$ cat config.mk
export PLATFORM = ihp-sg13g2
export DESIGN_NAME = reg_file_mp
export DESIGN_NICKNAME = d
export VERILOG_FILES = /design/src/rtl/reg_file_pkg.sv /design/src/rtl/reg_file_clr_ctrl.sv /design/src/rtl/reg_file_mp.sv
export SDC_FILE = /design/constraint.sdc
export NUM_CORES = 1
export LEC_CHECK = 0
export BUFFER_PORTS_ARGS = -buffer_cell sg13g2_buf_4
export CORE_MARGIN = 20
export CORE_UTILIZATION = 55
export DETAILED_ROUTE_END_ITERATION = 7
export PLACE_DENSITY_LB_ADDON = 0.12
export REMOVE_ABC_BUFFERS = 1
export SKIP_LAST_GASP = 1
export SLEW_MARGIN = 5
export SYNTH_ARGS = -nofsm -noshare
export SYNTH_HDL_FRONTEND = slang
export SYNTH_HIERARCHICAL = 1
export SYNTH_SLANG_ARGS = --single-unit
export TNS_END_PERCENT = 5
$ cat constraint.sdc
create_clock -name clk -period 2 [get_ports clk]
set_input_delay 0.1 -clock clk [delete_from_list [all_inputs] [get_ports clk]]
set_output_delay 0.1 -clock clk [all_outputs]
set_load 0.02 [all_outputs]
$ cat src/rtl/reg_file_pkg.sv
// rtl/reg_file_pkg.sv - clear-FSM state type and default sizing for reg_file_mp
package reg_file_pkg;

  localparam int DEF_DATA_W = 8;
  localparam int DEF_DEPTH  = 4;

  typedef enum logic {
    IDLE  = 1'b0,
    CLEAR = 1'b1
  } clr_state_e;

endpackage

$ cat src/rtl/reg_file_clr_ctrl.sv
// rtl/reg_file_clr_ctrl.sv - sequential clear FSM, zeroes one entry per cycle from 0 upward
module reg_file_clr_ctrl
  import reg_file_pkg::*;
#(
  parameter  int DEPTH  = DEF_DEPTH,
  localparam int ADDR_W = $clog2(DEPTH)
) (
  input  logic              clk,
  input  logic              rst_n,
  input  logic              clr_req,
  output logic              clr_busy,
  output logic              clr_we,
  output logic [ADDR_W-1:0] clr_addr
);

  // Last index stops the sweep so non-power-of-two depths never wrap.
  localparam logic [ADDR_W-1:0] LAST_IDX = ADDR_W'(DEPTH - 1);

  clr_state_e        state_q, state_d;
  logic [ADDR_W-1:0] ptr_q, ptr_d;

  // Next state: a request is only honoured from IDLE, so a repeat request mid-clear is ignored.
  always_comb begin
    state_d = state_q;
    ptr_d   = ptr_q;
    case (state_q)
      IDLE: begin
        if (clr_req) begin
          state_d = CLEAR;
          ptr_d   = '0;
        end
      end
      CLEAR: begin
        if (ptr_q == LAST_IDX) begin
          state_d = IDLE;
          ptr_d   = '0;
        end else begin
          ptr_d = ptr_q + 1'b1;
        end
      end
      default: begin
        state_d = IDLE;
        ptr_d   = '0;
      end
    endcase
  end

  // State and pointer registers; reset aborts any clear in progress.
  always_ff @(posedge clk or negedge rst_n) begin
    if (!rst_n) begin
      state_q <= IDLE;
      ptr_q   <= '0;
    end else begin
      state_q <= state_d;
      ptr_q   <= ptr_d;
    end
  end

  assign clr_busy = (state_q == CLEAR);
  assign clr_we   = clr_busy;
  assign clr_addr = ptr_q;

endmodule

$ cat src/rtl/reg_file_mp.sv
// rtl/reg_file_mp.sv - 1W/2R register file with sequential clear; REG_FILE_BYPASS_EN forwards same-cycle writes to reads
module reg_file_mp
  import reg_file_pkg::*;
#(
  parameter  int DATA_W = DEF_DATA_W,
  parameter  int DEPTH  = DEF_DEPTH,
  localparam int ADDR_W = $clog2(DEPTH)
) (
  input  logic              clk,
  input  logic              rst_n,
  input  logic              wr_en,
  input  logic [ADDR_W-1:0] w_addr,
  input  logic [DATA_W-1:0] w_data,
  input  logic              rd0_en,
  input  logic [ADDR_W-1:0] rd0_addr,
  input  logic              rd1_en,
  input  logic [ADDR_W-1:0] rd1_addr,
  output logic [DATA_W-1:0] rd0_data,
  output logic              rd0_valid,
  output logic [DATA_W-1:0] rd1_data,
  output logic              rd1_valid,
  input  logic              clr_req,
  output logic              clr_busy
);

  logic [DATA_W-1:0] mem_q [DEPTH];
  logic [DATA_W-1:0] mem_d [DEPTH];

  logic              clr_we;
  logic [ADDR_W-1:0] clr_addr;
  logic              wr_accept;
  logic [DATA_W-1:0] rd0_word, rd1_word;

  logic [DATA_W-1:0] rd0_data_q, rd0_data_d;
  logic [DATA_W-1:0] rd1_data_q, rd1_data_d;
  logic              rd0_valid_q, rd0_valid_d;
  logic              rd1_valid_q, rd1_valid_d;

  reg_file_clr_ctrl #(
    .DEPTH (DEPTH)
  ) u_clr_ctrl (
    .clk      (clk),
    .rst_n    (rst_n),
    .clr_req  (clr_req),
    .clr_busy (clr_busy),
    .clr_we   (clr_we),
    .clr_addr (clr_addr)
  );

  // A write lands only when idle and the address names a real entry; busy writes are dropped.
  always_comb begin
    wr_accept = 1'b0;
    for (int i = 0; i < DEPTH; i++) begin
      if (wr_en && !clr_busy && (w_addr == ADDR_W'(i))) begin
        wr_accept = 1'b1;
      end
    end
  end

  // Next entry contents: clear sweep zeroes its entry, otherwise an accepted write updates.
  always_comb begin
    for (int i = 0; i < DEPTH; i++) begin
      mem_d[i] = mem_q[i];
      if (clr_we && (clr_addr == ADDR_W'(i))) begin
        mem_d[i] = '0;
      end else if (wr_accept && (w_addr == ADDR_W'(i))) begin
        mem_d[i] = w_data;
      end
    end
  end

  // Storage array; every entry returns to zero on reset.
  always_ff @(posedge clk or negedge rst_n) begin
    if (!rst_n) begin
      for (int i = 0; i < DEPTH; i++) begin
        mem_q[i] <= '0;
      end
    end else begin
      for (int i = 0; i < DEPTH; i++) begin
        mem_q[i] <= mem_d[i];
      end
    end
  end

  // Read mux per port; addresses past the last entry match nothing and return zero.
  always_comb begin
    rd0_word = '0;
    rd1_word = '0;
    for (int i = 0; i < DEPTH; i++) begin
      if (rd0_addr == ADDR_W'(i)) begin
        rd0_word = mem_q[i];
      end
      if (rd1_addr == ADDR_W'(i)) begin
        rd1_word = mem_q[i];
      end
    end
`ifdef REG_FILE_BYPASS_EN
    if (wr_accept && (rd0_addr == w_addr)) begin
      rd0_word = w_data;
    end
    if (wr_accept && (rd1_addr == w_addr)) begin
      rd1_word = w_data;
    end
`endif
  end

  // Read result capture: data holds while a port is not enabled, valid tracks the enable.
  always_comb begin
    rd0_data_d  = rd0_en ? rd0_word : rd0_data_q;
    rd1_data_d  = rd1_en ? rd1_word : rd1_data_q;
    rd0_valid_d = rd0_en;
    rd1_valid_d = rd1_en;
  end

  // Registered read outputs.
  always_ff @(posedge clk or negedge rst_n) begin
    if (!rst_n) begin
      rd0_data_q  <= '0;
      rd1_data_q  <= '0;
      rd0_valid_q <= 1'b0;
      rd1_valid_q <= 1'b0;
    end else begin
      rd0_data_q  <= rd0_data_d;
      rd1_data_q  <= rd1_data_d;
      rd0_valid_q <= rd0_valid_d;
      rd1_valid_q <= rd1_valid_d;
    end
  end

  assign rd0_data  = rd0_data_q;
  assign rd1_data  = rd1_data_q;
  assign rd0_valid = rd0_valid_q;
  assign rd1_valid = rd1_valid_q;

endmodule
==> results of run 1 <==
==> synthesized netlist by cell type, drive strengths merged <==
master,number
buf,23
nand3,16
mux2,34
nor2,2
o21ai,49
xor2,1
nand2,2
nor2b,7
and3,1
a21oi,32
nand3b,1
or2,1
nand4,16
dfrbpq,53
nand2b,4
and2,3
inv,17
a22oi,16
==> sequential cells by signal (all words and copies together) (netlist names) <==
signal,flops
rd0_valid,1
rd1_valid,1
rd0_data,8
u_clr_ctrl/clr_addr,2
rd1_data,8
u_clr_ctrl/clr_busy,1
mem_q,32
==> power groups by stage <==
stage / Sequential, µW / Clock, µW / Combinational (µW)
global route: 2020 / 447 / 798
finish: 1990 / 396 / 727
CTS: 2000 / 407 / 733
detailed placement: 2020 / 0 / 726
global placement: 2010 / 0 / 714
floorplan: 2020 / 0 / 385
==> final cells by class <==
| class | instances | area [µm²] | share of cell area |
|---|---|---|---|
| Inverter | 17 | 92.5 | 0.0162 |
| Clock buffer | 9 | 131 | 0.0228 |
| Sequential cell | 53 | 2600 | 0.454 |
| Timing Repair Buffer | 70 | 802 | 0.140 |
| Clock inverter | 3 | 16.3 | 0.00286 |
| Multi-Input combinational cell | 185 | 2080 | 0.364 |
==> how the worst max path moves through the flow <==
stage             endpoint           startpoint  depth (start not counted)
3_5_place_dp   rd1_data[4]          rd1_addr[1]                          6
6_report         mem_q[29]  u_clr_ctrl/clr_busy                          4
4_1_cts          mem_q[29]  u_clr_ctrl/clr_busy                          4
5_1_grt          mem_q[26]  u_clr_ctrl/clr_busy                          4
3_3_place_gp   rd1_data[4]          rd1_addr[1]                          6
2_1_floorplan    mem_q[16]  u_clr_ctrl/clr_busy                          3
==> worst max-delay path: cells and delay by family, from the launching register on <==
family | cells | cell delay, ps
compound gates | 1 | 80
buf+inv | 1 | 180
flops | 1 | 220
simple gates | 2 | 480
==> metal layers <==
layer	up-vias	wire (µm)	global-route usage	part of all wire
Metal5	-	0	0	0
Metal4	0	149	0	0.016
Metal1	1168	-	-	-
Metal2	1058	4850	0.180	0.51
Metal3	38	4490	0.121	0.47
==> stage by stage <==
stage                     setup slack [ps]  power (µW)  hold WS [ps]
after floorplan                        919        2410           132
after global placement                 906        2730           203
after detailed placement               892        2750           203
after CTS                              903        3140          34.5
after global routing                   774        3270          32.9
final                                  908        3120          43.7
==> cell families (layout without fill, tap and decap cells) <==
group	after synthesis	count (layout)	synth area share
muxes	34	34	0.120
xor gates and xnor gates	1	1	0.00283
and+or+nand+nor	53	53	0.105
buffers and inverters	40	99	0.0881
AOI/OAI and AO/OA	97	97	0.177
DFF	53	53	0.506
==> flow_summary.yaml, run 1 <==
outcome:
  status: "completed"
synthesis:
  synth_top_area_frac: 0.506
  ys_ff_latch: 53
  synth_seq_area_share: 0.506
  yosysWarnings: 4
  synth.avg_cell_area_um2: 18.4
  synth.area.top_cells: "dfrbpq_1 (51%), mux2_1 (12%), o21ai_1 (8.7%), a21oi_1 (5.7%), buf_8 (4.6%)"
  yosysTopAreaCell: "dfrbpq_1"
  synth_cell_types: 24
  synth_cells: 278
  syn_area_um2: 5130
setup_path:
  crit_required_ps: 2110
  worst_path_most_repeated_cell: "nor2b_1"
  r2r_slack_ps: 910
  cp_max_fo: 8
  ff2ff_path_depth: 4
  reg2reg_from: "u_clr_ctrl/clr_busy"
  cp_cell_sequence: "buf_1 -> nor2b_1 -> nor2b_1 -> a21oi_1"
  critPathLaunchType: "flip-flop"
  reg2reg_to: "mem_q[29]"
  worst_setup_path_end_kind: "flip-flop"
  max_stage_delay_ps: 320
  cp_data_arrival_time_ps: 1200
  crit_type: "flip-flop to flip-flop"
  cpMaxStageDelayCell: "nor2b_1"
detailed_routing:
  ant_nets: 0
  first_pass_iters: 4
  vias: 2264
  wire_per_inst_um: 28.1
  viasPerCell: 6.72
  drt_iter0_drc: 153
  drt_wl_total_mm: 9.48
  drcViolationCount: 0
place:
  place_area_um2: 5540
  hpwlAfterDp_mm: 7.39
  port_buffers: 38
  place_congestion: 0.497
  place_inst: 323
sta:
  rsz0062_at_grt: "false"
  drv_fanout: 0
  maxSlewViolCount: 0
  min_period_ps: 1090
  setup_viol: 0
  tightest_slew_ps: 359
  final.period_utilization: 0.546
  skew_ps: 9.17
  final.setup.tns_ps: 0
  clock.fmax_mhz: 916
  hold_viol_final: 0
  slew_headroom: 0.857
floorplanning:
  die_w_um: 137
  core_area_um2: 8710
  rows: 24
  die_y_um: 137
  initial_utilization: 0.589
  die_area_um2: 18600
  tap_cells: 0
  ios: 39
cts:
  cts_buffers: 9
  clkTransAtPathRegs_ps: 50
  clk_latency_ps: 240
  postCtsHoldBufs: 2
  cts_max_path_buffers: 2
  cts_setup_buffers: 0
  cts_resized: 0
  cts-root-buf: "buf_4"
  cts_tree: "built"
  htree_levels: 3
  cts_num_sinks: 53
flow_run:
  maxCapViolCount: 0
global_route:
  grt_pass1_wl_mm: 15.1
  grt.total_usage: 0.0735
  grt_pass1_vias: 2364
  grt_max_degree: 9
  antenna_found_initial: 0
  gr-total-overflow: 0
finish:
  fin_nets: 356
  utilization: 0.656
  fill_cells: 426
  final_common_cell: "dfrbpq_1"
  area_growth_pct: 11.5
  instances_no_fill: 337
  antenna_cells: 0
  drive_gt1_frac: 0.160
  design_area_um2: 5720
  final_cell_mix: "dfrbpq_1 (53), o21ai_1 (49), buf_4 (47)"
power_and_ir_drop:
  seqPwrFrac: 0.640
  sw_frac_of_total: 0.241
  p_int_uw: 2370
  combinationalPowerShare: 0.233
  power_density_nw_per_um2: 545
  p_clk_frac: 0.127
  power_switching_uw: 752
  peakVddDrop_mv: 3.79
  p_leak_uw: 0.222
min_path:
  whs_path_depth: 3
  min_from: "w_data[0]"
  hold_end: "mem_q[24]"
  min_path_type: "primary input to flip-flop"
Power figures use the tool's default switching activity.
==> inputs of run 2 (changes only) <==
CORE_UTILIZATION = 52   (was 55)
clock period = 0.95 ns   (was 2 ns; I/O delays follow)
==> run 2 against run 1 <==
Combinational power grew 120%; clock skew is 3.3 ps lower; via count is 2.6% higher; final area up 4.8%; core utilization down 1.5 points; critical path depth rose by 1; clock-buffer cell count unchanged.
==> flow_summary.yaml, run 2 (synthesis results as in run 1) <==
detailed_routing:
  drt_wl_total_mm: 9.34
  drcViolationCount: 0
  first_pass_iters: 4
  drt_iter0_drc: 167
  wire_per_inst_um: 26.5
  ant_nets: 0
  vias: 2323
  viasPerCell: 6.58
sta:
  timing.final.ws_setup_ps: 86.5
  final.period_utilization: 0.909
  hold_viol_final: 0
  rsz0062_at_grt: "false"
  min_period_ps: 864
  clock.fmax_mhz: 1160
  tightest_slew_ps: 224
  drv_fanout: 0
  setup_viol: 0
  slew_headroom: 0.911
  maxSlewViolCount: 0
  skew_ps: 5.90
  hold_slack_ps: 23.1
setup_path:
  cp_max_fo: 7
  cp_data_arrival_time_ps: 970
  worstSetupEndpoint: "mem_q[9]"
  cp_cell_sequence: "nor2b_2 -> buf_2 -> buf_2 -> nand3_1 -> a21oi_1"
  cpMaxStageDelayCell: "dfrbpq_2"
  r2r_slack_ps: 90
  worst_path_most_repeated_cell: "buf_2"
  worst_setup_path_end_kind: "flip-flop"
  crit_type: "flip-flop to flip-flop"
  ff2ff_path_depth: 5
  crit_start: "u_clr_ctrl/clr_busy"
  max_stage_delay_ps: 220
  critPathLaunchType: "flip-flop"
  crit_required_ps: 1060
  reg2reg_from: "u_clr_ctrl/clr_busy"
  reg2reg_to: "mem_q[9]"
cts:
  clk_latency_ps: 230
  cts_buffers: 9
  clkTransAtPathRegs_ps: 50
  cts-root-buf: "buf_4"
  cts_num_sinks: 53
  cts_max_path_buffers: 2
  cts_setup_buffers: 0
  htree_levels: 3
  cts_tree: "built"
place:
  place_area_um2: 5660
  hpwlAfterDp_mm: 7.44
  port_buffers: 38
  place_congestion: 0.490
  dp_slack_ps: 59.5
power_and_ir_drop:
  power_density_nw_per_um2: 1110
  p_total_uw: 6670
  p_leak_uw: 0.248
  peakVddDrop_mv: 9.21
flow_run:
  maxCapViolCount: 0
finish:
  drive_gt1_frac: 0.190
  largest_reg_flops: 32
  fin_nets: 372
  final_cell_mix: "dfrbpq_1 (52), buf_4 (51), o21ai_1 (49)"
  design_area_um2: 5990
  regMostFlops: "mem_q"
  final_common_cell: "dfrbpq_1"
  area_growth_pct: 16.8
  antenna_cells: 0
min_path:
  min_path_type: "primary input to asynchronous set/reset pin"
global_route:
  antenna_found_initial: 0
  grt.total_usage: 0.0681
  gr-total-overflow: 0
  grt_pass1_wl_mm: 15.0
  grt_pass1_vias: 2379
  grt_max_degree: 9
outcome:
  status: "completed"
floorplanning:
  tap_cells: 0
  core_area_um2: 9340
  die_y_um: 139
  rows: 25
  die_area_um2: 19400
  initial_utilization: 0.549
  ios: 39
  die_w_um: 139
==> run 2: cell types whose count changed in the layout (fill, tap and decap cells not counted), moves of 2 or more <==
cell / before / now
dlygate4sd3_1: 2 / 11
buf_2: 0 / 6
buf_1: 30 / 25
buf_4: 47 / 51
buf_8: 0 / 2
==> run 2: metrics by stage <==
| stage | setup TNS, ps | util | instances |
|---|---|---|---|
| floorplan | -2930 | - | 255 |
| global placement | 0 | 0.606 | 330 |
| detailed placement | 0 | 0.606 | 330 |
| CTS | 0 | 0.641 | 353 |
| global route | 0 | 0.641 | 353 |
| finish | 0 | 0.641 | 353 |
==> run 2: layout make-up <==
class / count / area (µm²)
fill: 462 / 3350
clock buffer: 9 / 131
timing repair buffer: 86 / 1070
sequential: 53 / 2600
multi-input combinational: 185 / 2080
inverter: 17 / 92.5
clock inverter: 3 / 16.3
==> run 2: routing by layer <==
layer / wire length (µm) / GRT usage
Metal2: 4720 / 0.166
Metal4: 243 / 0
Metal5: 0 / 0
Metal3: 4380 / 0.113
==> run 2: worst min-delay path by stage <==
stage	startpoint	endpoint	slack, ps	cells after the start
5_1_grt	rst_n	mem_q[16]	6	1
2_1_floorplan	rd0_en	rd0_valid	80	0
6_report	rst_n	mem_q[16]	20	1
3_5_place_dp	rd1_en	rd1_valid	160	1
3_3_place_gp	rd1_en	rd1_valid	160	1
4_1_cts	rst_n	mem_q[16]	20	1
==> run 2: power breakdown <==
group | total (µW) | switching (µW) | internal (µW)
combinational | 1630 | 783 | 850
clock | 816 | 457 | 359
sequential | 4220 | 340 | 3880
total | 6670 | 1580 | 5080
==> run 2: what timing repair did <==
action,CTS,global route
gates resized for setup,0,1
endpoints found under the hold margin,32,0
setup endpoints to repair,0,16
hold buffers,11,0
==> run 2: worst max-delay path: cells and delay by family, from the launching register on <==
| kind | cells | cell delay (ps) |
|---|---|---|
| buffers and inverters | 2 | 250 |
| flip-flops | 1 | 220 |
| AND/OR/NAND/NOR | 2 | 190 |
| AO/OA/AOI/OAI | 1 | 80 |
==> inputs of run 3 (changes only) <==
HOLD_SLACK_MARGIN = 0.03   (was not set)
==> run 3 against run 2 <==
Cell count is 0.57% higher; setup slack worse by 40 ps; largest cell class unchanged; clock skew fell by 0.96 ps; wire length is essentially flat; core utilization up 0.35 points; highest routed layer unchanged; non-clock buffer count up 2; die area unchanged.
==> flow_summary.yaml, run 3 (synthesis results as in run 1) <==
sta:
  maxSlewViolCount: 0
  clock.fmax_mhz: 1110
  min_period_ps: 903
  rsz0062_at_grt: "false"
  hold_viol_final: 0
  final.period_utilization: 0.951
  skew_ps: 4.94
  setup_viol: 0
  final.setup.tns_ps: 0
  tightest_slew_ps: 224
  slew_headroom: 0.911
  drv_fanout: 0
detailed_routing:
  drt_wl_total_mm: 9.34
  vias: 2339
  ant_nets: 0
  route.metal3.wl_mm: 4.39
  viasPerCell: 6.59
  dr_wl_metal4_um: 224
  wire_per_inst_um: 26.3
  first_pass_iters: 4
  drt_iter0_drc: 132
  drcViolationCount: 0
  wl_metal2_mm: 4.72
floorplanning:
  die_area_um2: 19400
  ios: 39
  rows: 25
  tap_cells: 0
  core_area_um2: 9340
  die_y_um: 139
  die_w_um: 139
  initial_utilization: 0.549
finish:
  antenna_cells: 0
  fill_cells: 458
  final_common_cell: "dfrbpq_1"
  largest_reg_flops: 32
  drive_gt1_frac: 0.189
  fin_nets: 374
  instances_no_fill: 355
  regMostFlops: "mem_q"
  final_cell_mix: "dfrbpq_1 (52), buf_4 (51), o21ai_1 (49)"
  area_growth_pct: 17.4
setup_path:
  cp_max_fo: 8
  reg2reg_to: "mem_q[9]"
  cp_data_arrival_time_ps: 1020
  worst_setup_path_end_kind: "flip-flop"
  crit_type: "primary input to flip-flop"
  r2r_slack_ps: 70
  ff2ff_path_depth: 5
  reg2reg_from: "u_clr_ctrl/clr_busy"
  critPathLaunchType: "primary input"
  crit_required_ps: 1060
cts:
  cts_tree: "built"
  cts_buffers: 9
  cts-root-buf: "buf_4"
  clkTransAtPathRegs_ps: 50
  cts_max_path_buffers: 2
  clk_latency_ps: 230
  htree_levels: 3
  cts_num_sinks: 53
power_and_ir_drop:
  p_leak_uw: 0.247
  power_density_nw_per_um2: 1110
  peakVddDrop_mv: 9.21
min_path:
  whs_path_depth: 4
  min_path_type: "primary input to flip-flop"
  min_from: "w_addr[1]"
  hold_end: "mem_q[25]"
place:
  port_buffers: 38
  place_inst: 330
  place_congestion: 0.490
  hpwlAfterDp_mm: 7.44
flow_run:
  maxCapViolCount: 0
global_route:
  grt_pass1_vias: 2387
  gr-total-overflow: 0
  grt_max_degree: 9
  grt_pass1_wl_mm: 15.1
  grt.total_usage: 0.0681
  antenna_found_initial: 0
outcome:
  status: "completed"
## run 3: layout make-up
cell class | instances | area (µm²) | area share
Clock buffer | 9 | 131 | 0.0217
Clock inverter | 3 | 16.3 | 0.00271
Sequential cell | 53 | 2600 | 0.431
Multi-Input combinational cell | 185 | 2080 | 0.345
Inverter | 17 | 92.5 | 0.0154
Timing Repair Buffer | 88 | 1100 | 0.183
## run 3: metrics by stage
stage	area [µm²]	utilization	worst slack (ps)	hold slack (ps)	power [µW]
floorplan	4770	-	-131	79.7	5060
global placement	5660	0.606	98.5	157	5810
detailed placement	5660	0.606	59.5	158	5880
CTS	6020	0.644	51.0	112	6710
global route	6020	0.644	1.93	111	6990
finish	6020	0.644	46.7	121	6670
## run 3: worst max-delay path by stage
stage	start	end	slack [ps]	cells past startpoint
2_1_floorplan	u_clr_ctrl/clr_busy	mem_q[16]	-130	3
3_3_place_gp	u_clr_ctrl/clr_busy	mem_q[10]	100	5
3_5_place_dp	u_clr_ctrl/clr_busy	mem_q[17]	60	4
4_1_cts	u_clr_ctrl/clr_busy	mem_q[9]	50	4
5_1_grt	u_clr_ctrl/clr_busy	mem_q[23]	2	5
6_report	w_addr[0]	mem_q[17]	50	6
## run 3: timing repair
item                                    in CTS  in global routing
endpoints found under the hold margin       45                  0
setup buffers                                0                  0
gates resized for setup                      0                  1
endpoints found under the setup margin       0                 16
hold buffers                                13                  0
## run 3: layer usage
| metal | global-route usage | vias to the layer above | share of wire |
|---|---|---|---|
| Metal2 | 0.167 | 1069 | 0.51 |
| Metal5 | 0 | - | 0 |
| Metal4 | 0 | 0 | 0.024 |
| Metal1 | - | 1210 | - |
| Metal3 | 0.112 | 60 | 0.47 |
## run 3: power by group
part,switching (µW),internal [µW],total (µW)
combinational,784,855,1640
sequential,341,3880,4220
clock,455,358,814
## run 3: critical path, stage by stage
cell	delay (ps)
dlygate4sd3_1	350
buf_4	120
nand3b_1	130
buf_1	180
o21ai_1	120
a21oi_1	90
